This design was run with a modified .lib file in place of the original IHP SG13G2 PDK's. Gate delays, capacitances and power were changed (see the excerpt below), so these are not the results of the original IHP SG13G2. The PDK's .lef, .gds and wire RC files are unchanged.

===== src/rtl/uart_arb_pkg.sv =====
// uart_arb_pkg: shared FSM encoding, sizing helper and default watchdog
// limit for uart_tx_arbiter and its round-robin picker.
package uart_arb_pkg;

    typedef enum logic [1:0] {
        IDLE  = 2'd0,
        START = 2'd1,
        SEND  = 2'd2,
        GAP   = 2'd3
    } arb_state_t;

    // About two 10-bit frames at 9600 baud on a 12 MHz clock.
    localparam int DEFAULT_TIMEOUT_CYCLES = 25000;

    // Ceiling log2; returns 0 for inputs of 1 or less.
    function automatic int clog2(input int value);
        int result;
        int rem;
        result = 0;
        rem    = value - 1;
        while (rem > 0) begin
            result = result + 1;
            rem    = rem >> 1;
        end
        return result;
    endfunction

endpackage


===== src/rtl/uart_rr_pick.sv =====
// uart_rr_pick: combinational round-robin winner search. The slot right
// after the last grant has the highest priority, the last grant the lowest.
module uart_rr_pick
    import uart_arb_pkg::*;
#(
    parameter int NUM_REQ = 4,
    parameter int IDX_W   = clog2(NUM_REQ)
) (
    input  logic [NUM_REQ-1:0] req,
    input  logic [IDX_W-1:0]   last,
    output logic [IDX_W-1:0]   winner,
    output logic               any_valid
);

    logic [IDX_W-1:0] cand;

    // Scan farthest-to-nearest from last so the nearest set bit is written last and wins.
    always_comb begin
        // NOTE: every output of a combinational block gets a default first, so no path leaves it holding state (no latch).
        winner    = '0;
        cand      = '0;
        any_valid = |req;
        for (int i = NUM_REQ; i >= 1; i--) begin
            cand = IDX_W'((int'(last) + i) % NUM_REQ);
            if (req[cand]) begin
                winner = cand;
            end
        end
    end

endmodule


===== src/rtl/uart_tx_arbiter.sv =====
// uart_tx_arbiter: shares one Uart8 transmitter among NUM_REQ byte producers.
// Grants round-robin, drives txStart/txByte against txBusy/txDone and returns
// a per-requester completion pulse. Optional frame watchdog is enabled by
// defining UART_TX_ARBITER_TIMEOUT_EN; without it reqErr is tied low.
module uart_tx_arbiter
    import uart_arb_pkg::*;
#(
    parameter int NUM_REQ        = 4,
    parameter int GAP_CYCLES     = 0,
    parameter int TIMEOUT_CYCLES = DEFAULT_TIMEOUT_CYCLES,
    localparam int IDX_W         = clog2(NUM_REQ)
) (
    input  logic                 clk,
    input  logic                 rstN,
    input  logic                 en,
    input  logic [NUM_REQ-1:0]   reqValid,
    input  logic [8*NUM_REQ-1:0] reqData,
    output logic [NUM_REQ-1:0]   reqReady,
    output logic [NUM_REQ-1:0]   reqDone,
    output logic [NUM_REQ-1:0]   reqErr,
    output logic                 busy,
    output logic [IDX_W-1:0]     owner,
    output logic                 txEn,
    output logic                 txStart,
    output logic [7:0]           txByte,
    input  logic                 txBusy,
    input  logic                 txDone
);

    localparam int               GAP_W       = (GAP_CYCLES > 1) ? clog2(GAP_CYCLES) : 1;
    localparam logic [GAP_W-1:0] GAP_LAST    = GAP_W'((GAP_CYCLES > 0) ? GAP_CYCLES - 1 : 0);
    localparam arb_state_t       AFTER_FRAME = (GAP_CYCLES > 0) ? GAP : IDLE;

    arb_state_t       state;
    logic [IDX_W-1:0] last_grant;
    logic [IDX_W-1:0] winner;
    logic             any_valid;
    logic [GAP_W-1:0] gap_cnt;
    logic             timeout_hit;
    logic             frame_end;

    uart_rr_pick #(
        .NUM_REQ (NUM_REQ),
        .IDX_W   (IDX_W)
    ) u_pick (
        .req       (reqValid),
        .last      (last_grant),
        .winner    (winner),
        .any_valid (any_valid)
    );

    assign busy      = (state != IDLE);
    assign frame_end = timeout_hit || (state == SEND && txDone);

`ifdef UART_TX_ARBITER_TIMEOUT_EN
    localparam int              WD_W    = clog2(TIMEOUT_CYCLES + 1);
    localparam logic [WD_W-1:0] WD_LAST = WD_W'(TIMEOUT_CYCLES - 1);

    logic [WD_W-1:0]    wd_cnt;
    logic [NUM_REQ-1:0] err_q;

    assign timeout_hit = (state == START || state == SEND) && (wd_cnt == WD_LAST);
    assign reqErr      = err_q;

    // Watchdog: counts clocks spent in START/SEND, restarting on every state change.
    always_ff @(posedge clk or negedge rstN) begin
        if (!rstN) begin
            wd_cnt <= '0;
        end else if (timeout_hit || (state != START && state != SEND) ||
                     (state == START && txBusy) || (state == SEND && txDone)) begin
            wd_cnt <= '0;
        end else begin
            wd_cnt <= wd_cnt + 1'b1;
        end
    end

    // Error flag: pulses together with reqDone when the watchdog aborts a frame.
    always_ff @(posedge clk or negedge rstN) begin
        if (!rstN) begin
            err_q <= '0;
        end else begin
            err_q <= '0;
            if (timeout_hit) begin
                err_q[owner] <= 1'b1;
            end
        end
    end
`else
    logic unused_timeout;

    assign timeout_hit    = 1'b0;
    assign reqErr         = '0;
    assign unused_timeout = ^TIMEOUT_CYCLES;
`endif

    // Arbitration FSM: every client-side and Uart8-side output is registered here.
    always_ff @(posedge clk or negedge rstN) begin
        if (!rstN) begin
            state      <= IDLE;
            last_grant <= IDX_W'(NUM_REQ - 1);
            owner      <= '0;
            txByte     <= '0;
            txStart    <= 1'b0;
            txEn       <= 1'b0;
            reqReady   <= '0;
            reqDone    <= '0;
            gap_cnt    <= '0;
        end else begin
            // NOTE: state uses non-blocking assignment so the later per-bit writes below override these pulse defaults without ordering races.
            txEn     <= en;
            reqReady <= '0;
            reqDone  <= '0;
            case (state)
                IDLE: begin
                    if (en && any_valid) begin
                        txByte           <= reqData[{winner, 3'b000} +: 8];
                        owner            <= winner;
                        reqReady[winner] <= 1'b1;
                        txStart          <= 1'b1;
                        state            <= START;
                    end
                end
                START, SEND: begin
                    if (frame_end) begin
                        txStart        <= 1'b0;
                        reqDone[owner] <= 1'b1;
                        last_grant     <= owner;
                        txByte         <= '0;
                        gap_cnt        <= '0;
                        state          <= AFTER_FRAME;
                    end else if (state == START && txBusy) begin
                        txStart <= 1'b0;
                        state   <= SEND;
                    end
                end
                GAP: begin
                    if (gap_cnt == GAP_LAST) begin
                        state <= IDLE;
                    end else begin
                        gap_cnt <= gap_cnt + 1'b1;
                    end
                end
                default: state <= IDLE;
            endcase
        end
    end

endmodule


===== config.mk =====
export PLATFORM = ihp-sg13g2
export DESIGN_NAME = uart_tx_arbiter
export DESIGN_NICKNAME = d
export VERILOG_FILES = /design/src/rtl/uart_arb_pkg.sv /design/src/rtl/uart_rr_pick.sv /design/src/rtl/uart_tx_arbiter.sv
export SDC_FILE = /design/constraint.sdc
export NUM_CORES = 1
export LEC_CHECK = 0
export BUFFER_PORTS_ARGS = -buffer_cell sg13g2_buf_2
export CAP_MARGIN = 20
export CORE_MARGIN = 20
export CORE_UTILIZATION = 45
export CTS_CLUSTER_DIAMETER = 120
export DETAILED_ROUTE_END_ITERATION = 6
export LIB_FILES = /design/modified/sg13g2_stdcell_typ_1p20V_25C.lib
export PLACE_DENSITY = 0.82
export SLEW_MARGIN = 20
export SYNTH_ARGS = -nofsm -noshare
export SYNTH_HDL_FRONTEND = slang
export SYNTH_SLANG_ARGS = --single-unit

===== constraint.sdc =====
create_clock -name clk -period 3.3 [get_ports clk]
set_input_delay 0.33 -clock clk [delete_from_list [all_inputs] [get_ports clk]]
set_output_delay 0.33 -clock clk [all_outputs]
set_load 0.05 [all_outputs]

===== ihp-sg13g2_excerpts/config.mk =====
# Excerpt of ihp-sg13g2/config.mk
# A value set with ?= is a default, which the design's own settings replace.
export DONT_USE_CELLS += \
sg13g2_lgcp_1 \
sg13g2_sighold \
sg13g2_slgcp_1 \
sg13g2_dfrbp_2
export CORE_MARGIN ?= 17.5
export PLACE_DENSITY ?= 0.65
export MIN_ROUTING_LAYER    ?= Metal2
export MAX_ROUTING_LAYER    ?= Metal5

===== ihp-sg13g2_excerpts/tech.lef =====
# Excerpt of ihp-sg13g2/lef/sg13g2_tech.lef
LAYER Metal2
  TYPE ROUTING ;
  DIRECTION VERTICAL ;
  PITCH 0.48 ;
  WIDTH 0.20 ;
END Metal2
LAYER Metal3
  TYPE ROUTING ;
  DIRECTION HORIZONTAL ;
  PITCH 0.42 ;
  WIDTH 0.20 ;
END Metal3
LAYER Metal4
  TYPE ROUTING ;
  DIRECTION VERTICAL ;
  PITCH 0.48 ;
  WIDTH 0.20 ;
END Metal4
LAYER Metal5
  TYPE ROUTING ;
  DIRECTION HORIZONTAL ;
  PITCH 0.42 ;
  WIDTH 0.20 ;
END Metal5
# Excerpt of ihp-sg13g2/lef/sg13g2_stdcell.lef
SITE CoreSite
  CLASS CORE ;
  SIZE 0.48 BY 3.78 ;
END CoreSite

===== ihp-sg13g2_excerpts/setRC.tcl =====
# Excerpt of ihp-sg13g2/setRC.tcl
# Resistance in kohm and capacitance in pF, per um of wire. Final timing uses extracted values instead.
set_layer_rc -layer Metal2 -resistance 2.53519E-03 -capacitance 1.69121E-04
set_layer_rc -layer Metal3 -resistance 1.54329E-03 -capacitance 1.82832E-04
set_layer_rc -layer Metal4 -resistance 6.31424E-04 -capacitance 1.66454E-04
set_layer_rc -layer Metal5 -resistance 6.84051E-04 -capacitance 8.57431E-05
set_wire_rc -signal -resistance 2.07259E-03 -capacitance 1.73072E-04
set_wire_rc -clock -resistance 2.48603E-03 -capacitance 1.44812E-04

===== ihp-sg13g2_excerpts/modified/cells.lib =====
/* modified .lib: these are not the original PDK's values */
/* An excerpt, not the whole library; the values are the modified ones that the flow read. Cells:
   for some kinds of gate, the type with the most total area after synthesis (run 1). Some cells of
   the worst setup path after synthesis (run 1) are included. Some of that path's arcs have their
   delay table, with only the index points near the path's slews and loads. Of an arc's conditions,
   only those that set its delay on the path are kept. Further tables are examples, with their first
   few index points only. Everything else is left out. */
/* /design/modified/sg13g2_stdcell_typ_1p20V_25C.lib (modified) */
library (sg13g2_stdcell_typ_1p20V_25C) {
  delay_model : table_lookup;
  capacitive_load_unit (1,pf);
  leakage_power_unit : "1pW";
  time_unit : "1ns";
  voltage_unit : "1V";
  nom_voltage : 1.2;
  power_lut_template (POWER_7x7ds1) {
    variable_1 : input_transition_time;
    variable_2 : total_output_net_capacitance;
  }
  lu_table_template (TIMING_DELAY_7x7ds1) {
    variable_1 : input_net_transition;
    variable_2 : total_output_net_capacitance;
  }
  power_lut_template (passive_POWER_7x1ds1) {
    variable_1 : input_transition_time;
  }
  cell (sg13g2_a21oi_1) {
    area : 9.072;
    pin (Y) {
      direction : "output";
      function : "!((A1*A2)+B1)";
      timing () {
        related_pin : "B1";
        timing_sense : negative_unate;
        timing_type : combinational;
        when : "(A1 * !A2)";
        cell_fall (TIMING_DELAY_7x7ds1) {
          index_1 ("0.0186, 0.0966, 0.174");
          index_2 ("0.001, 0.0234");
          values ( \
            "0.021148, 0.0706354", \
            "0.0418461, 0.114497", \
            "0.0528603, 0.147268" \
          );
        }
      }
    }
    pin (A1) {
      direction : "input";
      capacitance : 0.0029235;
    }
    pin (A2) {
      direction : "input";
      capacitance : 0.00295801;
    }
    pin (B1) {
      direction : "input";
      capacitance : 0.00279194;
    }
  }
  cell (sg13g2_a22oi_1) {
    area : 10.8486;
    cell_leakage_power : 133.31;
    pin (Y) {
      direction : "output";
      function : "!((A1*A2)+(B1*B2))";
    }
    pin (A1) {
      direction : "input";
      capacitance : 0.0030105;
    }
    pin (A2) {
      direction : "input";
      capacitance : 0.00300282;
    }
    pin (B1) {
      direction : "input";
      capacitance : 0.00294673;
    }
    pin (B2) {
      direction : "input";
      capacitance : 0.00292493;
    }
  }
  cell (sg13g2_and2_1) {
    area : 9.072;
    cell_leakage_power : 134.858;
    pin (X) {
      direction : "output";
      function : "(A*B)";
      timing () {
        related_pin : "A";
        timing_sense : positive_unate;
        timing_type : combinational;
        cell_rise (TIMING_DELAY_7x7ds1) {
          index_1 ("0.0186, 0.0966, 0.174");
          index_2 ("0.001, 0.0234");
          values ( \
            "0.0948054, 0.193167", \
            "0.140837, 0.24059", \
            "0.171044, 0.271979" \
          );
        }
      }
    }
    pin (A) {
      direction : "input";
      capacitance : 0.00294937;
    }
    pin (B) {
      direction : "input";
      capacitance : 0.0029419;
    }
  }
  cell (sg13g2_buf_8) {
    area : 23.5872;
    cell_leakage_power : 692.69;
    pin (X) {
      direction : "output";
      function : "A";
      timing () {
        related_pin : "A";
        timing_sense : positive_unate;
        timing_type : combinational;
        cell_rise (TIMING_DELAY_7x7ds1) {
          index_1 ("0.3294, 0.6408");
          index_2 ("0.001, 0.1872");
          values ( \
            "0.226151, 0.344402", \
            "0.298239, 0.430538" \
          );
        }
      }
    }
    pin (A) {
      direction : "input";
      capacitance : 0.00856578;
    }
  }
  cell (sg13g2_dfrbpq_1) {
    area : 48.9888;
    cell_leakage_power : 699.407;
    pin (Q) {
      direction : "output";
      function : "IQ";
      timing () {
        related_pin : "CLK";
        timing_sense : non_unate;
        timing_type : rising_edge;
        cell_rise (TIMING_DELAY_7x7ds1) {
          index_1 ("0.0186, 0.0966, 0.174");
          index_2 ("0.001, 0.0234, 0.039");
          values ( \
            "0.135991, 0.192754, 0.230439", \
            "0.168678, 0.225941, 0.263727", \
            "0.19101, 0.248168, 0.285944" \
          );
        }
      }
    }
    pin (CLK) {
      direction : "input";
      capacitance : 0.00371137;
      internal_power () {
        rise_power (passive_POWER_7x1ds1) {
          index_1 ("0.0186, 0.0966, 0.174");
          values ( \
            "0.0153551, 0.0148181, 0.0148548" \
          );
        }
      }
    }
    pin (D) {
      direction : "input";
      capacitance : 0.00190229;
    }
    pin (RESET_B) {
      direction : "input";
      capacitance : 0.00681612;
    }
    ff (IQ,IQN) {
      clear : "RESET_B'";
      clocked_on : "CLK";
      next_state : "D";
    }
  }
  cell (sg13g2_inv_1) {
    area : 5.4432;
    cell_leakage_power : 51.0326;
    pin (Y) {
      direction : "output";
      function : "!(A)";
      timing () {
        related_pin : "A";
        timing_sense : negative_unate;
        timing_type : combinational;
        cell_rise (TIMING_DELAY_7x7ds1) {
          index_1 ("0.0186, 0.0966");
          index_2 ("0.001, 0.0234, 0.039");
          values ( \
            "0.027968, 0.11546, 0.174266", \
            "0.0541734, 0.173235, 0.234385" \
          );
        }
      }
    }
    pin (A) {
      direction : "input";
      capacitance : 0.0028101;
    }
  }
  cell (sg13g2_mux2_1) {
    area : 18.144;
    cell_leakage_power : 167.511;
    pin (X) {
      direction : "output";
      function : "(!S*A0)+(S*A1)";
      timing () {
        related_pin : "S";
        timing_sense : negative_unate;
        timing_type : combinational;
        when : "(A0 * !A1)";
        cell_fall (TIMING_DELAY_7x7ds1) {
          index_1 ("0.0186, 0.0966");
          index_2 ("0.001, 0.0234");
          values ( \
            "0.196822, 0.290651", \
            "0.244229, 0.337956" \
          );
        }
      }
      internal_power () {
        related_pin : "S";
        rise_power (POWER_7x7ds1) {
          index_1 ("0.0186, 0.0966");
          index_2 ("0.001, 0.0234");
          values ( \
            "0.00744295, 0.00775504", \
            "0.00736805, 0.00766432" \
          );
        }
      }
    }
    pin (A0) {
      direction : "input";
      capacitance : 0.00311422;
    }
    pin (A1) {
      direction : "input";
      capacitance : 0.00323076;
    }
    pin (S) {
      direction : "input";
      capacitance : 0.00565635;
    }
  }
  cell (sg13g2_nand2_1) {
    area : 7.2576;
    cell_leakage_power : 56.0595;
    pin (Y) {
      direction : "output";
      function : "!(A*B)";
      timing () {
        related_pin : "B";
        timing_sense : negative_unate;
        timing_type : combinational;
        cell_fall (TIMING_DELAY_7x7ds1) {
          index_1 ("0.0186, 0.0966");
          index_2 ("0.001, 0.0234");
          values ( \
            "0.0508383, 0.185854", \
            "0.0865569, 0.239337" \
          );
        }
      }
      internal_power () {
        related_pin : "B";
        rise_power (POWER_7x7ds1) {
          index_1 ("0.0186, 0.0966, 0.174");
          index_2 ("0.001, 0.0234, 0.039");
          values ( \
            "0.00157288, 0.00169185, 0.00167195", \
            "0.00144987, 0.00158208, 0.00158627", \
            "0.00154368, 0.00153236, 0.00156228" \
          );
        }
      }
    }
    pin (A) {
      direction : "input";
      capacitance : 0.00409802;
    }
    pin (B) {
      direction : "input";
      capacitance : 0.00422893;
    }
  }
  cell (sg13g2_nor2b_1) {
    area : 9.072;
    pin (Y) {
      direction : "output";
      function : "!(A+!B_N)";
      timing () {
        related_pin : "B_N";
        timing_sense : positive_unate;
        timing_type : combinational;
        cell_rise (TIMING_DELAY_7x7ds1) {
          index_1 ("0.0186, 0.0966");
          index_2 ("0.001, 0.0234, 0.039");
          values ( \
            "0.0618259, 0.174751, 0.251975", \
            "0.0906689, 0.203807, 0.281268" \
          );
        }
      }
    }
    pin (A) {
      direction : "input";
      capacitance : 0.00283578;
    }
    pin (B_N) {
      direction : "input";
      capacitance : 0.00219795;
    }
  }
  cell (sg13g2_nor3_1) {
    area : 9.072;
    cell_leakage_power : 64.6572;
    pin (Y) {
      direction : "output";
      function : "!(A+B+C)";
    }
    pin (A) {
      direction : "input";
      capacitance : 0.00292065;
    }
    pin (B) {
      direction : "input";
      capacitance : 0.00293159;
    }
    pin (C) {
      direction : "input";
      capacitance : 0.0028118;
    }
  }
  cell (sg13g2_o21ai_1) {
    area : 9.072;
    cell_leakage_power : 103.845;
    pin (Y) {
      direction : "output";
      function : "!((A1+A2)*B1)";
      timing () {
        related_pin : "A2";
        timing_sense : negative_unate;
        timing_type : combinational;
        cell_rise (TIMING_DELAY_7x7ds1) {
          index_1 ("0.0186, 0.0966, 0.174");
          index_2 ("0.001, 0.0234");
          values ( \
            "0.0760289, 0.281273", \
            "0.114267, 0.32759", \
            "0.141105, 0.372834" \
          );
        }
      }
    }
    pin (A1) {
      direction : "input";
      capacitance : 0.00364127;
    }
    pin (A2) {
      direction : "input";
      capacitance : 0.00360785;
    }
    pin (B1) {
      direction : "input";
      capacitance : 0.0034664;
    }
  }
  cell (sg13g2_or2_1) {
    area : 9.072;
    cell_leakage_power : 132.129;
    pin (X) {
      direction : "output";
      function : "(A+B)";
      timing () {
        related_pin : "A";
        timing_sense : positive_unate;
        timing_type : combinational;
        cell_rise (TIMING_DELAY_7x7ds1) {
          index_1 ("0.0186, 0.0966, 0.174");
          index_2 ("0.001, 0.0234, 0.039");
          values ( \
            "0.0789134, 0.171277, 0.232084", \
            "0.130943, 0.224039, 0.28492", \
            "0.164496, 0.25881, 0.319633" \
          );
        }
      }
    }
    pin (A) {
      direction : "input";
      capacitance : 0.00283906;
    }
    pin (B) {
      direction : "input";
      capacitance : 0.00264169;
    }
  }
  cell (sg13g2_tielo) {
    area : 7.2576;
    cell_leakage_power : 41.0721;
    pin (L_LO) {
      direction : "output";
      function : "0";
    }
  }
}

# results with the modified .lib
The excerpt's cells in the synthesized netlist (run 1) --
Instances and area:
- dfrbpq_1 | count 24, area 1175.7 um^2
- mux2_1 | count 17, area 308.4 um^2
- nand2_1 | count 18, area 130.6 um^2
- a22oi_1 | count 9, area 97.6 um^2
- buf_8 | count 3, area 70.8 um^2
- nor3_1 | count 6, area 54.4 um^2
- o21ai_1 | count 5, area 45.4 um^2
- nor2b_1 | count 4, area 36.3 um^2
- and2_1 | count 3, area 27.2 um^2
- a21oi_1 | count 2, area 18.1 um^2
- or2_1 | count 2, area 18.1 um^2
- inv_1 | count 3, area 16.3 um^2
- tielo | count 1, area 7.3 um^2
- types not in the excerpt (13) | count 24, area 281.2 um^2
- all cells | count 121, area 2287.6 um^2

Slew, load and delay along the worst setup path after synthesis (run 1) --
No wires, ideal clock.
Start of the path: kind input to register, input arrival 0.3300 ns
Arcs:
- nor2b_1 | arc B_N->Y, transitions rise->rise, input transition 0.0000 ns, output load 0.0059 pF, cell delay 0.0797 ns
- a21oi_1 | arc B1->Y, transitions rise->fall, input transition 0.0578 ns, output load 0.0034 pF, cell delay 0.0381 ns
- o21ai_1 | arc A2->Y, transitions fall->rise, input transition 0.0403 ns, output load 0.0231 pF, cell delay 0.2915 ns
- buf_8 | arc A->X, transitions rise->rise, input transition 0.3369 ns, output load 0.0571 pF, cell delay 0.2636 ns
- mux2_1 | arc S->X, transitions rise->fall, input transition 0.0794 ns, output load 0.0030 pF, cell delay 0.2419 ns
- a22oi_1 | arc A2->Y, transitions fall->rise, input transition 0.0492 ns, output load 0.0044 pF, cell delay 0.0886 ns
- nand2_1 | arc B->Y, transitions rise->fall, input transition 0.0842 ns, output load 0.0019 pF, cell delay 0.0870 ns
At the end point: arrival 1.4204 ns, required time 3.1896 ns, slack 1.7692 ns

# results with the modified .lib
==> Implementation_results.wiki, run 1 <==
{| class="wikitable"
! Metric !! Value
|-
| Result of the run || finished clean
|-
| Source-to-sink clock delay at the later pin of the worst-skew pair || ~0.3 ns
|-
| Maximum clock rate || approximately 0.47 GHz
|-
| Total number of vias || 999
|-
| Number of distinct library cells after synthesis || 26
|-
| Number of antenna violations at the first check in global routing || 0
|-
| Type of the worst min-delay path || in2reg
|-
| WL Metal2 || between 2000 and 2500 um
|-
| Kind of launch point of the worst setup path || flop
|-
| TritonCTS clock tree || built
|-
| CTS Root Cell || sg13g2_buf_4
|-
| Final period utilization || about two thirds
|-
| Worst endpoint data arrival time || roughly 2.3 ns
|-
| Global-route wire length before repair || about 7400 um
|-
| Core outline area || between 4000 and 5000 sq um
|-
| Overflow left after global routing || 0
|-
| Number of max-fanout violations in the final report || 0
|-
| Actual transition at the worst max-transition pin || around 0.65 ns
|-
| Count of hold buffers inserted by post-cts repair || 0
|-
| Fraction of Metal2 tracks used by global routing || between 10% and 20%
|-
| Number of cells upsized or downsized after cts || 0
|-
| Worst setup skew after layout || ~0.0048 ns
|-
| Wire length on Metal4 || around 17 um
|-
| Final count of hold timing violations || 0
|-
| Logic depth of the worst register-to-register path || 7
|-
| Pin count of the biggest net entering global routing || 9
|-
| Power density over cell area || 478.8 nW/um^2
|-
| Number of search-and-repair iterations in the first detailed-routing pass || 4
|-
| Clock buffers created by TritonCTS || 5
|-
| Fraction of layout instances using a drive strength above 1 || 36.36%
|-
| Cell leakage power || 113.9 nW
|-
| N_diodes || 0
|-
| Cell area after technology mapping || between 2000 and 2500 sq um
|-
| Synthesized area per cell || 18.91 sq um
|-
| Setup violators final || 0
|-
| Area enclosed by the die boundary || around 12,000 sq um
|-
| Number of top-level design ports || between 60 and 70
|-
| Die span in y || between 100 and 150 um
|-
| Share of the yosys chip area belonging to registers || 51.40%
|-
| Longest Clk Path Bufs || 2
|-
| Unrepaired setup endpoints after global routing || no
|-
| Maximum VDD drop || 3.091 mV
|-
| Type of element capturing the critical path || flop
|-
| Growth of design area from synthesis to finish || 23.16%
|-
| Estimated wirelength of the detail-placed design || between 4000 and 5000 um
|-
| Total number of tap cells || 0
|-
| Post-Syn Instances || around 120
|-
| Number of buffers added on ports || approximately 60
|-
| Classification of the worst setup path || reg2reg
|-
| Metal4 usage || 0%
|-
| Number of standard-cell rows in the floorplan || 18
|-
| Number of remaining DRC errors || 0
|-
| Starting Density || roughly 47%
|-
| Headroom to the max-slew limit || between 70 and 80%
|-
| Total wire length after detailed routing || roughly 4700 um
|-
| Peak fanout along the critical path || 8
|-
| Count of cells along the worst hold path || 1
|-
| Count of warnings emitted by yosys || 1
|-
| Number of flip-flops and latches in the synthesized netlist || 24
|-
| Maximum level of the CTS H-tree || 2
|-
| Iteration-0 DRC count of the detailed router || 20
|-
| Clock transition at the register clock pins on the worst setup and hold paths after CTS || approximately 0.070 ns
|-
| Number of setup buffers added after CTS || 0
|-
| Number of routed nets with antenna violations || 0
|-
| Number of nets in the layout || 230
|-
| Via-per-instance ratio || approximately 5.3
|-
| Final design instance area without fill || between 2000 and 3000 sq um
|-
| Minimum setup slack among reg-to-reg paths || roughly 1.2 ns
|-
| Filler instances || about 270
|-
| Die X || 111.3 um
|-
| Worst hold slack || around 0.16 ns
|-
| Metal3 Usage GRT || between 10% and 20%
|-
| Reported max-cap violation count || 0
|-
| Crit path required time || approximately 3.5 ns
|-
| Grt peak-use layer || Metal2
|-
| Max Transition Viols Final || 0
|-
| Via count of the first global-routing pass || around 1,100
|-
| Clock period minus final worst setup slack || 2.139 ns
|-
| Final sum of negative setup slack || 0 ns
|-
| CTS sink count || 24
|-
| Avg WL per Cell || 25.32 um
|-
| Final Wtd Congestion || ~0.61
|-
| Area after detailed placement || 2745 sq um
|-
| WL Metal3 || about 2500 um
|-
| Overall fraction of global-route tracks in use || 5.603%
|}
state kept, by name (all words and copies together), names as in the netlist:
signal	flops
last_grant	2
reqReady	4
owner	2
txByte	8
txStart	1
state	2
reqDone	4
txEn	1
layout make-up:
cell class	count	area (sq um)	area share [%]
timing repair buffer	69	611.5	21.70
sequential	24	1176	41.73
tie	4	29.03	1.030
clock buffer	5	72.58	2.576
inverter	3	16.33	0.5795
multi-input combinational	82	912.6	32.39
placed cells by master (no fill, tap or decap), drive strengths merged:
cell     n
buf     74
o21ai    5
a21o     1
dfrbpq  24
nand3    1
nor2     2
mux2    18
nor3     6
nand2b   6
a22oi    9
a21oi    2
nor2b    4
tielo    4
inv      3
nand3b   3
nand2   18
nand4    1
or2      2
and2     3
or3      1
layer usage:
| metal | vias to the layer above | share of wire (%) |
|---|---|---|
| Metal5 | - | 0 |
| Metal4 | 0 | 0.36 |
| Metal3 | 6 | 53 |
| Metal2 | 433 | 47 |
| Metal1 | 560 | - |
kinds of logic after synthesis:
group,share of synthesized area [%]
multiplexers,14.36
other,0.3173
AND/OR/NAND/NOR,17.92
AO/OA/AOI/OAI,7.599
buffers and inverters,8.407
flip-flops,51.40
cell usage after synthesis:
master,instances,area share [%]
sg13g2_a21o_1,1,0.56
sg13g2_a21oi_1,2,0.79
sg13g2_a22oi_1,9,4.3
sg13g2_and2_1,3,1.2
sg13g2_buf_1,5,1.6
sg13g2_buf_16,1,2.0
sg13g2_buf_2,1,0.40
sg13g2_buf_4,1,0.63
sg13g2_buf_8,3,3.1
sg13g2_dfrbpq_1,24,51
sg13g2_inv_1,3,0.71
sg13g2_mux2_1,17,13
sg13g2_mux2_2,1,0.87
sg13g2_nand2_1,18,5.7
sg13g2_nand2b_1,6,2.4
sg13g2_nand3_1,1,0.40
sg13g2_nand3b_1,3,1.7
sg13g2_nand4_1,1,0.48
sg13g2_nor2_1,1,0.32
sg13g2_nor2_2,1,0.48
sg13g2_nor2b_1,4,1.6
sg13g2_nor3_1,6,2.4
sg13g2_o21ai_1,5,2.0
sg13g2_or2_1,2,0.79
sg13g2_or3_1,1,0.56
sg13g2_tielo,1,0.32
power breakdown:
part | switching, W | total (W) | internal, W
Combinational | 0.000278 | 0.000446 | 0.000168
Clock | 0.0000663 | 0.000127 | 0.0000609
Sequential | 0.0000472 | 0.000776 | 0.000728
path summary, 6_finish.rpt:
path | from | end
setup reg to reg | last_grant[1]$_DFFE_PN1P_ | txByte[1]$_DFFE_PN0P_
hold / removal | en | txEn$_DFF_PN0_
max in group asynchronous | rstN | txStart$_DFFE_PN0P_
setup / recovery | last_grant[1]$_DFFE_PN1P_ | txByte[1]$_DFFE_PN0P_
hold reg to reg | owner[0]$_DFFE_PN0P_ | reqDone[2]$_DFF_PN0_
min in group asynchronous | rstN | reqReady[3]$_DFF_PN0_
metrics by stage:
stage	worst slack, ns	instances	utilization [%]	power, W
2_1_floorplan	1.769	124	-	0.001163
3_3_place_gp	1.116	182	56.79	0.001226
3_5_place_dp	1.024	182	56.79	0.001237
4_1_cts	1.146	187	58.30	0.001357
5_1_grt	0.9938	187	58.30	0.001404
6_report	1.161	187	58.30	0.001349
worst max-delay path, cell delays in order, from the launching register on:
cell and delay (ns):
sg13g2_dfrbpq_1 0.25, sg13g2_nand2b_1 0.15, sg13g2_a21oi_1 0.07, sg13g2_o21ai_1 0.53
sg13g2_buf_1 0.50, sg13g2_mux2_1 0.33, sg13g2_a22oi_1 0.09, sg13g2_nand2_1 0.11
No activity file was read; power rests on OpenSTA's default activity.
==> inputs of run 2 (changes only) <==
clock period = 2.2 ns   (was 3.3 ns; I/O delays follow)
# results with the modified .lib
==> run 2 against run 1 <==
Final area grew 1.2%. Combinational power grew 56%. Routed wire length grew 4.9%. Critical path type unchanged. Critical endpoint is now txByte[5]$_DFFE_PN0P_.
==> Implementation_results.wiki, run 2 (synthesis gave the netlist of run 1 again) <==
{| class="wikitable"
! Metric !! Value
|-
| Cell leakage power || 112.6 nW (-1.2%)
|-
| Number of buffers added on ports || 61 (unchanged)
|-
| TritonCTS clock tree || built
|-
| Die span in y || 111.3 um (unchanged)
|-
| Number of nets in the layout || 230 (unchanged)
|-
| Max Transition Viols Final || 0 (unchanged)
|-
| Maximum VDD drop || 5.443 mV (+76%)
|-
| Growth of design area from synthesis to finish || 24.58%
|-
| Overall fraction of global-route tracks in use || 5.805% (+0.20 points)
|-
| Source-to-sink clock delay at the later pin of the worst-skew pair || 0.30 ns (about the same)
|-
| Fraction of layout instances using a drive strength above 1 || 37.43% (+1.1 points)
|-
| Count of cells along the worst hold path || 1 (unchanged)
|-
| Commonest non-fill, non-tap cell in the layout || sg13g2_buf_2
|-
| Setup violators final || 0 (unchanged)
|-
| Unrepaired setup endpoints after global routing || no
|-
| Worst endpoint data arrival time || 2.03 ns (-0.30 ns)
|-
| Type of element capturing the critical path || flop
|-
| Total number of vias || 1,025 (+2.6%)
|-
| Post-Place Cells || 182 (unchanged)
|-
| Via-per-instance ratio || 5.481 (+2.6%)
|-
| Area enclosed by the die boundary || 12,390 sq um (unchanged)
|-
| Top register by number of flip-flops || txByte
|-
| Overflow left after global routing || 0 (unchanged)
|-
| Clock period minus final worst setup slack || 1.833 ns (-0.3061 ns)
|-
| Number of remaining DRC errors || 0 (unchanged)
|-
| Minimum setup slack among reg-to-reg paths || 0.37 ns (-0.79 ns)
|-
| Total wire length after detailed routing || 4965 um (+4.9%)
|-
| Via count of the first global-routing pass || 1,135 (+0.27%)
|-
| Most frequent cells in the layout || 61 x sg13g2_buf_2, 24 x sg13g2_dfrbpq_1, 18 x sg13g2_nand2_1, 17 x sg13g2_mux2_1, 9 x sg13g2_a22oi_1
|-
| Kind of launch point of the worst setup path || flop
|-
| End of the worst hold path || txEn$_DFF_PN0_
|-
| Clock buffers created by TritonCTS || 5 (unchanged)
|-
| Number of setup buffers added after CTS || 0 (unchanged)
|-
| Final sum of negative setup slack || 0 ns (unchanged)
|-
| Classification of the worst setup path || reg2reg
|-
| Overall power of the completed layout || 0.002058 W (+53%)
|-
| CTS Root Cell || sg13g2_buf_4
|-
| CTS sink count || 24 (unchanged)
|-
| Iteration-0 DRC count of the detailed router || 54 (+170%)
|-
| Longest Clk Path Bufs || 2 (unchanged)
|-
| Number of routed nets with antenna violations || 0 (unchanged)
|-
| Final period utilization || 83.33% (+19 points)
|-
| Largest regs || txByte x8, reqDone x4, reqReady x4
|-
| Number of max-fanout violations in the final report || 0 (unchanged)
|-
| Worst setup skew after layout || 0.007547 ns (+0.002740 ns)
|-
| Number of cells upsized or downsized after cts || 0 (unchanged)
|-
| Die X || 111.3 um (unchanged)
|-
| N_diodes || 0 (unchanged)
|-
| Terminus of the critical flop-to-flop path || txByte[5]$_DFFE_PN0P_
|-
| Result of the run || finished clean
|-
| Area after detailed placement || 2778 sq um (+1.2%)
|-
| Estimated wirelength of the detail-placed design || 4257 um (+5.4%)
|-
| Crit path required time || 2.40 ns (-1.09 ns)
|-
| Avg WL per Cell || 26.55 um (+4.9%)
|-
| Number of standard cells in the layout, taps in and fillers out || 187 (unchanged)
|-
| Global-route wire length before repair || 7653 um (+3.9%)
|-
| Core outline area || 4834 sq um (unchanged)
|-
| Count of hold buffers inserted by post-cts repair || 0 (unchanged)
|-
| Logic depth of the worst register-to-register path || 7 (unchanged)
|-
| Headroom to the max-slew limit || 77.20% (+3.2 points)
|-
| Starting Density || 47.33% (unchanged)
|-
| Pin count of the biggest net entering global routing || 9 (unchanged)
|-
| Actual transition at the worst max-transition pin || 0.5717 ns (-0.08096 ns)
|-
| Number of top-level design ports || 66 (unchanged)
|-
| Clock transition at the register clock pins on the worst setup and hold paths after CTS || 0.08 ns (about the same)
|-
| Type of the worst min-delay path || in2reg
|-
| Worst hold slack || 0.04148 ns (-0.1137 ns)
|-
| Hold wc startpoint || en
|-
| Power density over cell area || 722.1 nW/um^2 (+51%)
|-
| Final design instance area without fill || 2850 sq um (+1.2%)
|-
| Reported max-cap violation count || 0 (unchanged)
|-
| Final count of hold timing violations || 0 (unchanged)
|-
| Source of the worst register-to-register timing path || last_grant[1]$_DFFE_PN1P_
|-
| Filler instances || 262 (-1.9%)
|-
| Number of search-and-repair iterations in the first detailed-routing pass || 4 (unchanged)
|-
| Total number of tap cells || 0 (unchanged)
|-
| Maximum level of the CTS H-tree || 2 (unchanged)
|-
| Number of antenna violations at the first check in global routing || 0 (unchanged)
|-
| Max reg flops || 8 (unchanged)
|-
| Number of standard-cell rows in the floorplan || 18 (unchanged)
|-
| Peak fanout along the critical path || 8 (unchanged)
|-
| Final Wtd Congestion || 0.6095 (-0.47%)
|-
| Maximum clock rate || 0.5454 GHz (+17%)
|}
run 2: cell count changes in the layout (fill, tap and decap cells not counted):
cell / delta
sg13g2_buf_8: +2
sg13g2_buf_1: -2
run 2: cell type report:
type                       count  area (sq um)  area share (%)
clock buffer                   5         72.58           2.546
sequential                    24          1176           41.25
inverter                       3         16.33          0.5729
multi-input combinational     82         912.6           32.02
tie                            4         29.03           1.018
timing repair buffer          69         644.1           22.60
run 2: layer usage:
metal	wire length (um)	part of all wire, %	global-route usage (%)
Metal3	2525	51	10.43
Metal4	22	0.44	0
Metal2	2417	49	13.09
Metal5	0	0	0
run 2: worst max-delay path, stage by stage (launching register included):
cell             delay (ns)
sg13g2_dfrbpq_1        0.25
sg13g2_nand2b_1        0.15
sg13g2_a21oi_1         0.07
sg13g2_o21ai_1         0.47
sg13g2_buf_8           0.32
sg13g2_mux2_1          0.25
sg13g2_a22oi_1         0.09
sg13g2_nand2_1         0.12
run 2: worst max path at each step:
stage,from,end
3_5_place_dp,reqValid[1],txByte[5]$_DFFE_PN0P_
5_1_grt,last_grant[1]$_DFFE_PN1P_,txByte[5]$_DFFE_PN0P_
3_3_place_gp,reqValid[1],txByte[4]$_DFFE_PN0P_
6_report,last_grant[1]$_DFFE_PN1P_,txByte[5]$_DFFE_PN0P_
2_1_floorplan,last_grant[1]$_DFFE_PN1P_,txByte[4]$_DFFE_PN0P_
4_1_cts,last_grant[1]$_DFFE_PN1P_,txByte[5]$_DFFE_PN0P_
run 2: metrics by stage:
stage | setup slack [ns] | util, %
floorplan | 0.6994 | -
global placement | 0.4322 | 57.47
detailed placement | 0.3648 | 57.47
CTS | 0.3654 | 58.97
global route | 0.2039 | 58.97
finish | 0.3666 | 58.97
run 2: power by group:
group          switching [W]  internal, W
Combinational       0.000424     0.000273
Sequential         0.0000742      0.00109
Clock               0.000103    0.0000914
==> inputs of run 3 (changes only) <==
CORE_UTILIZATION = 43   (was 45)
clock period = 1.53 ns   (was 2.2 ns; I/O delays follow)
# results with the modified .lib
==> run 3 against run 2 <==
Critical path type unchanged. Critical path depth up 1. Combinational power up 56%. Sequential share of layout area down 1.8 points. Clock-buffer cell count unchanged. Clock skew down 0.0016 ns. Via count up 5.9%. Worst hold slack better by 0.025 ns. Die area up 3.0%. Largest power group unchanged.
==> Implementation_results.wiki, run 3 (synthesis gave the netlist of run 1 again) <==
{| class="wikitable"
! Metric !! Value
|-
| Number of remaining DRC errors || 0 (unchanged)
|-
| N_diodes || 0 (unchanged)
|-
| Metal3 Usage GRT || 10.29% (-0.14 points)
|-
| Area enclosed by the die boundary || 12,760 sq um (+3.0%)
|-
| Result of the run || finished clean
|-
| Worst hold slack || 0.06692 ns (+0.02544 ns)
|-
| Beginning of the critical path || last_grant[1]$_DFFE_PN1P_
|-
| Final design instance area without fill || 2983 sq um (+4.6%)
|-
| Multi-input logic area || 919.9 sq um (+0.80%)
|-
| Die X || 112.9 um (+1.5%)
|-
| Source-to-sink clock delay at the later pin of the worst-skew pair || 0.29 ns (about the same)
|-
| Type of the worst min-delay path || in2reg
|-
| Total number of vias || 1,085 (+5.9%)
|-
| Die span in y || 112.9 um (+1.5%)
|-
| Via count of the first global-routing pass || 1,205 (+6.2%)
|-
| Crit path required time || 1.72 ns (-0.68 ns)
|-
| Global-route wire length before repair || 8042 um (+5.1%)
|-
| Worst setup skew after layout || 0.005898 ns (-0.001649 ns)
|-
| Worst endpoint data arrival time || 1.66 ns (-0.37 ns)
|-
| Reported max-cap violation count || 0 (unchanged)
|-
| Number of search-and-repair iterations in the first detailed-routing pass || 4 (unchanged)
|-
| Source of the worst register-to-register timing path || last_grant[1]$_DFFE_PN1P_
|-
| Largest regs || txByte x8, reqDone x4, reqReady x4
|-
| Total wire length after detailed routing || 5167 um (+4.1%)
|-
| Fraction of layout instances using a drive strength above 1 || 40.10% (+2.7 points)
|-
| Footprint of the flip-flops and latches || 1178 sq um (+0.15%)
|-
| TritonCTS clock tree || built
|-
| Core outline area || 4932 sq um (+2.0%)
|-
| Total number of tap cells || 0 (unchanged)
|-
| Peak fanout along the critical path || 6 (-2)
|-
| Power density over cell area || 1017 nW/um^2 (+41%)
|-
| Number of buffers added on ports || 61 (unchanged)
|-
| CTS Root Cell || sg13g2_buf_4
|-
| Clock transition at the register clock pins on the worst setup and hold paths after CTS || 0.07 ns (about the same)
|-
| Metal4 usage || 0% (unchanged)
|-
| Maximum VDD drop || 6.086 mV (+12%)
|-
| Number of top-level design ports || 66 (unchanged)
|-
| Setup violators final || 0 (unchanged)
|-
| Overflow left after global routing || 0 (unchanged)
|-
| Actual transition at the worst max-transition pin || 0.3997 ns (-0.1720 ns)
|-
| Minimum setup slack among reg-to-reg paths || 0.06 ns (-0.31 ns)
|-
| Logic depth of the worst register-to-register path || 8 (+1)
|-
| Number of nets in the layout || 240 (+4.3%)
|-
| Headroom to the max-slew limit || 84.06% (+6.9 points)
|-
| Starting Density || 46.39% (-0.94 points)
|-
| Longest Clk Path Bufs || 2 (unchanged)
|-
| Avg WL per Cell || 26.23 um (-1.2%)
|-
| Overall fraction of global-route tracks in use || 5.806% (about the same)
|-
| Number of max-fanout violations in the final report || 0 (unchanged)
|-
| Most frequent cells in the layout || 63 x sg13g2_buf_2, 23 x sg13g2_dfrbpq_1, 17 x sg13g2_mux2_1, 17 x sg13g2_nand2_1
|-
| Max Transition Viols Final || 0 (unchanged)
|-
| Maximum clock rate || 0.6790 GHz (+24%)
|-
| Number of antenna violations at the first check in global routing || 0 (unchanged)
|-
| Pin count of the biggest net entering global routing || 9 (unchanged)
|-
| Iteration-0 DRC count of the detailed router || 39 (-28%)
|-
| Growth of design area from synthesis to finish || 30.37%
|-
| Estimated wirelength of the detail-placed design || 4366 um (+2.5%)
|-
| Grt peak-use layer || Metal2
|-
| Final Wtd Congestion || 0.6148 (+0.87%)
|-
| Terminus of the critical flop-to-flop path || txByte[1]$_DFFE_PN0P_
|-
| Type of element capturing the critical path || flop
|-
| Fraction of Metal2 tracks used by global routing || 13.27% (+0.18 points)
|-
| Clock buffers created by TritonCTS || 5 (unchanged)
|-
| Final period utilization || 96.26% (+13 points)
|-
| Maximum level of the CTS H-tree || 2 (unchanged)
|-
| Filler instances || 256 (-2.3%)
|-
| Number of standard cells in the layout, taps in and fillers out || 197 (+5.3%)
|-
| Cell leakage power || 116.2 nW (+3.3%)
|-
| CTS sink count || 24 (unchanged)
|-
| Unrepaired setup endpoints after global routing || yes
|-
| Final count of hold timing violations || 0 (unchanged)
|-
| Max reg flops || 8 (unchanged)
|-
| Top register by number of flip-flops || txByte
|-
| Number of routed nets with antenna violations || 0 (unchanged)
|-
| Via-per-instance ratio || 5.508 (+0.48%)
|-
| Kind of launch point of the worst setup path || flop
|-
| Post-Place Cells || 188 (+3.3%)
|-
| Clock period minus final worst setup slack || 1.473 ns (-0.3606 ns)
|-
| Classification of the worst setup path || reg2reg
|-
| Worst setup path end || txByte[1]$_DFFE_PN0P_
|-
| Commonest non-fill, non-tap cell in the layout || sg13g2_buf_2
|-
| Area after detailed placement || 2832 sq um (+2.0%)
|-
| Number of standard-cell rows in the floorplan || 18 (unchanged)
|}
-- run 3: changes by cell type in the layout (fill, tap and decap cells not counted), sizes merged --
cell	before	now
dlygate4sd3	0	1
buf	74	83
-- run 3: worst min-delay path by stage --
stage / slack [ns] / cells after the start / from / endpoint
after floorplan: 0.18 / 0 / en / txEn$_DFF_PN0_
after global placement: 0.23 / 1 / owner[0]$_DFFE_PN0P_ / reqDone[2]$_DFF_PN0_
after detailed placement: 0.24 / 1 / owner[0]$_DFFE_PN0P_ / reqDone[2]$_DFF_PN0_
after CTS: 0.05 / 2 / txDone / state[1]$_DFFE_PN0P_
after global routing: 0.06 / 2 / txDone / state[1]$_DFFE_PN0P_
final: 0.07 / 2 / txDone / state[1]$_DFFE_PN0P_
-- run 3: final cells by class --
class                           instances  area share [%]
Sequential cell                        24           39.48
Timing Repair Buffer                   79           25.73
Clock buffer                            5           2.433
Multi-Input combinational cell         82           30.84
Tie cell                                4          0.9732
Inverter                                3          0.5474
-- run 3: critical path, stage by stage, from the launching register on --
cell	delay (ns)
sg13g2_dfrbpq_2	0.19
sg13g2_mux2_1	0.19
sg13g2_a22oi_1	0.06
sg13g2_o21ai_1	0.06
sg13g2_buf_2	0.22
sg13g2_buf_4	0.21
sg13g2_mux2_1	0.24
sg13g2_a22oi_1	0.10
sg13g2_nand2_1	0.10
-- run 3: metrics by stage --
step	utilization [%]	TNS (ns)	total power [W]	setup WS, ns
2_1_floorplan	-	0	0.002507	0.02944
3_3_place_gp	57.28	-0.3699	0.002691	-0.05692
3_5_place_dp	57.43	-0.9972	0.002731	-0.1544
4_1_cts	59.90	0	0.003015	0.04204
5_1_grt	60.49	-0.04205	0.003149	-0.02895
6_report	60.49	0	0.003034	0.05724
-- run 3: routing by layer --
layer / vias to the layer above / wire (um)
Metal1: 579 / -
Metal2: 484 / 2513
Metal3: 22 / 2587
Metal4: 0 / 66
Metal5: - / 0
-- run 3: timing repair --
action	CTS	global route
hold buffers	1	0
endpoints found under the setup margin	8	6
setup buffers	2	1
pin swaps	2	1
gates resized for setup	3	4
endpoints found under the hold margin	1	0
-- run 3: report_power, final --
group | switching, W | internal [W] | total [W]
Clock | 0.000139 | 0.000131 | 0.000270
Combinational | 0.000640 | 0.000445 | 0.00109
Sequential | 0.000104 | 0.00158 | 0.00168
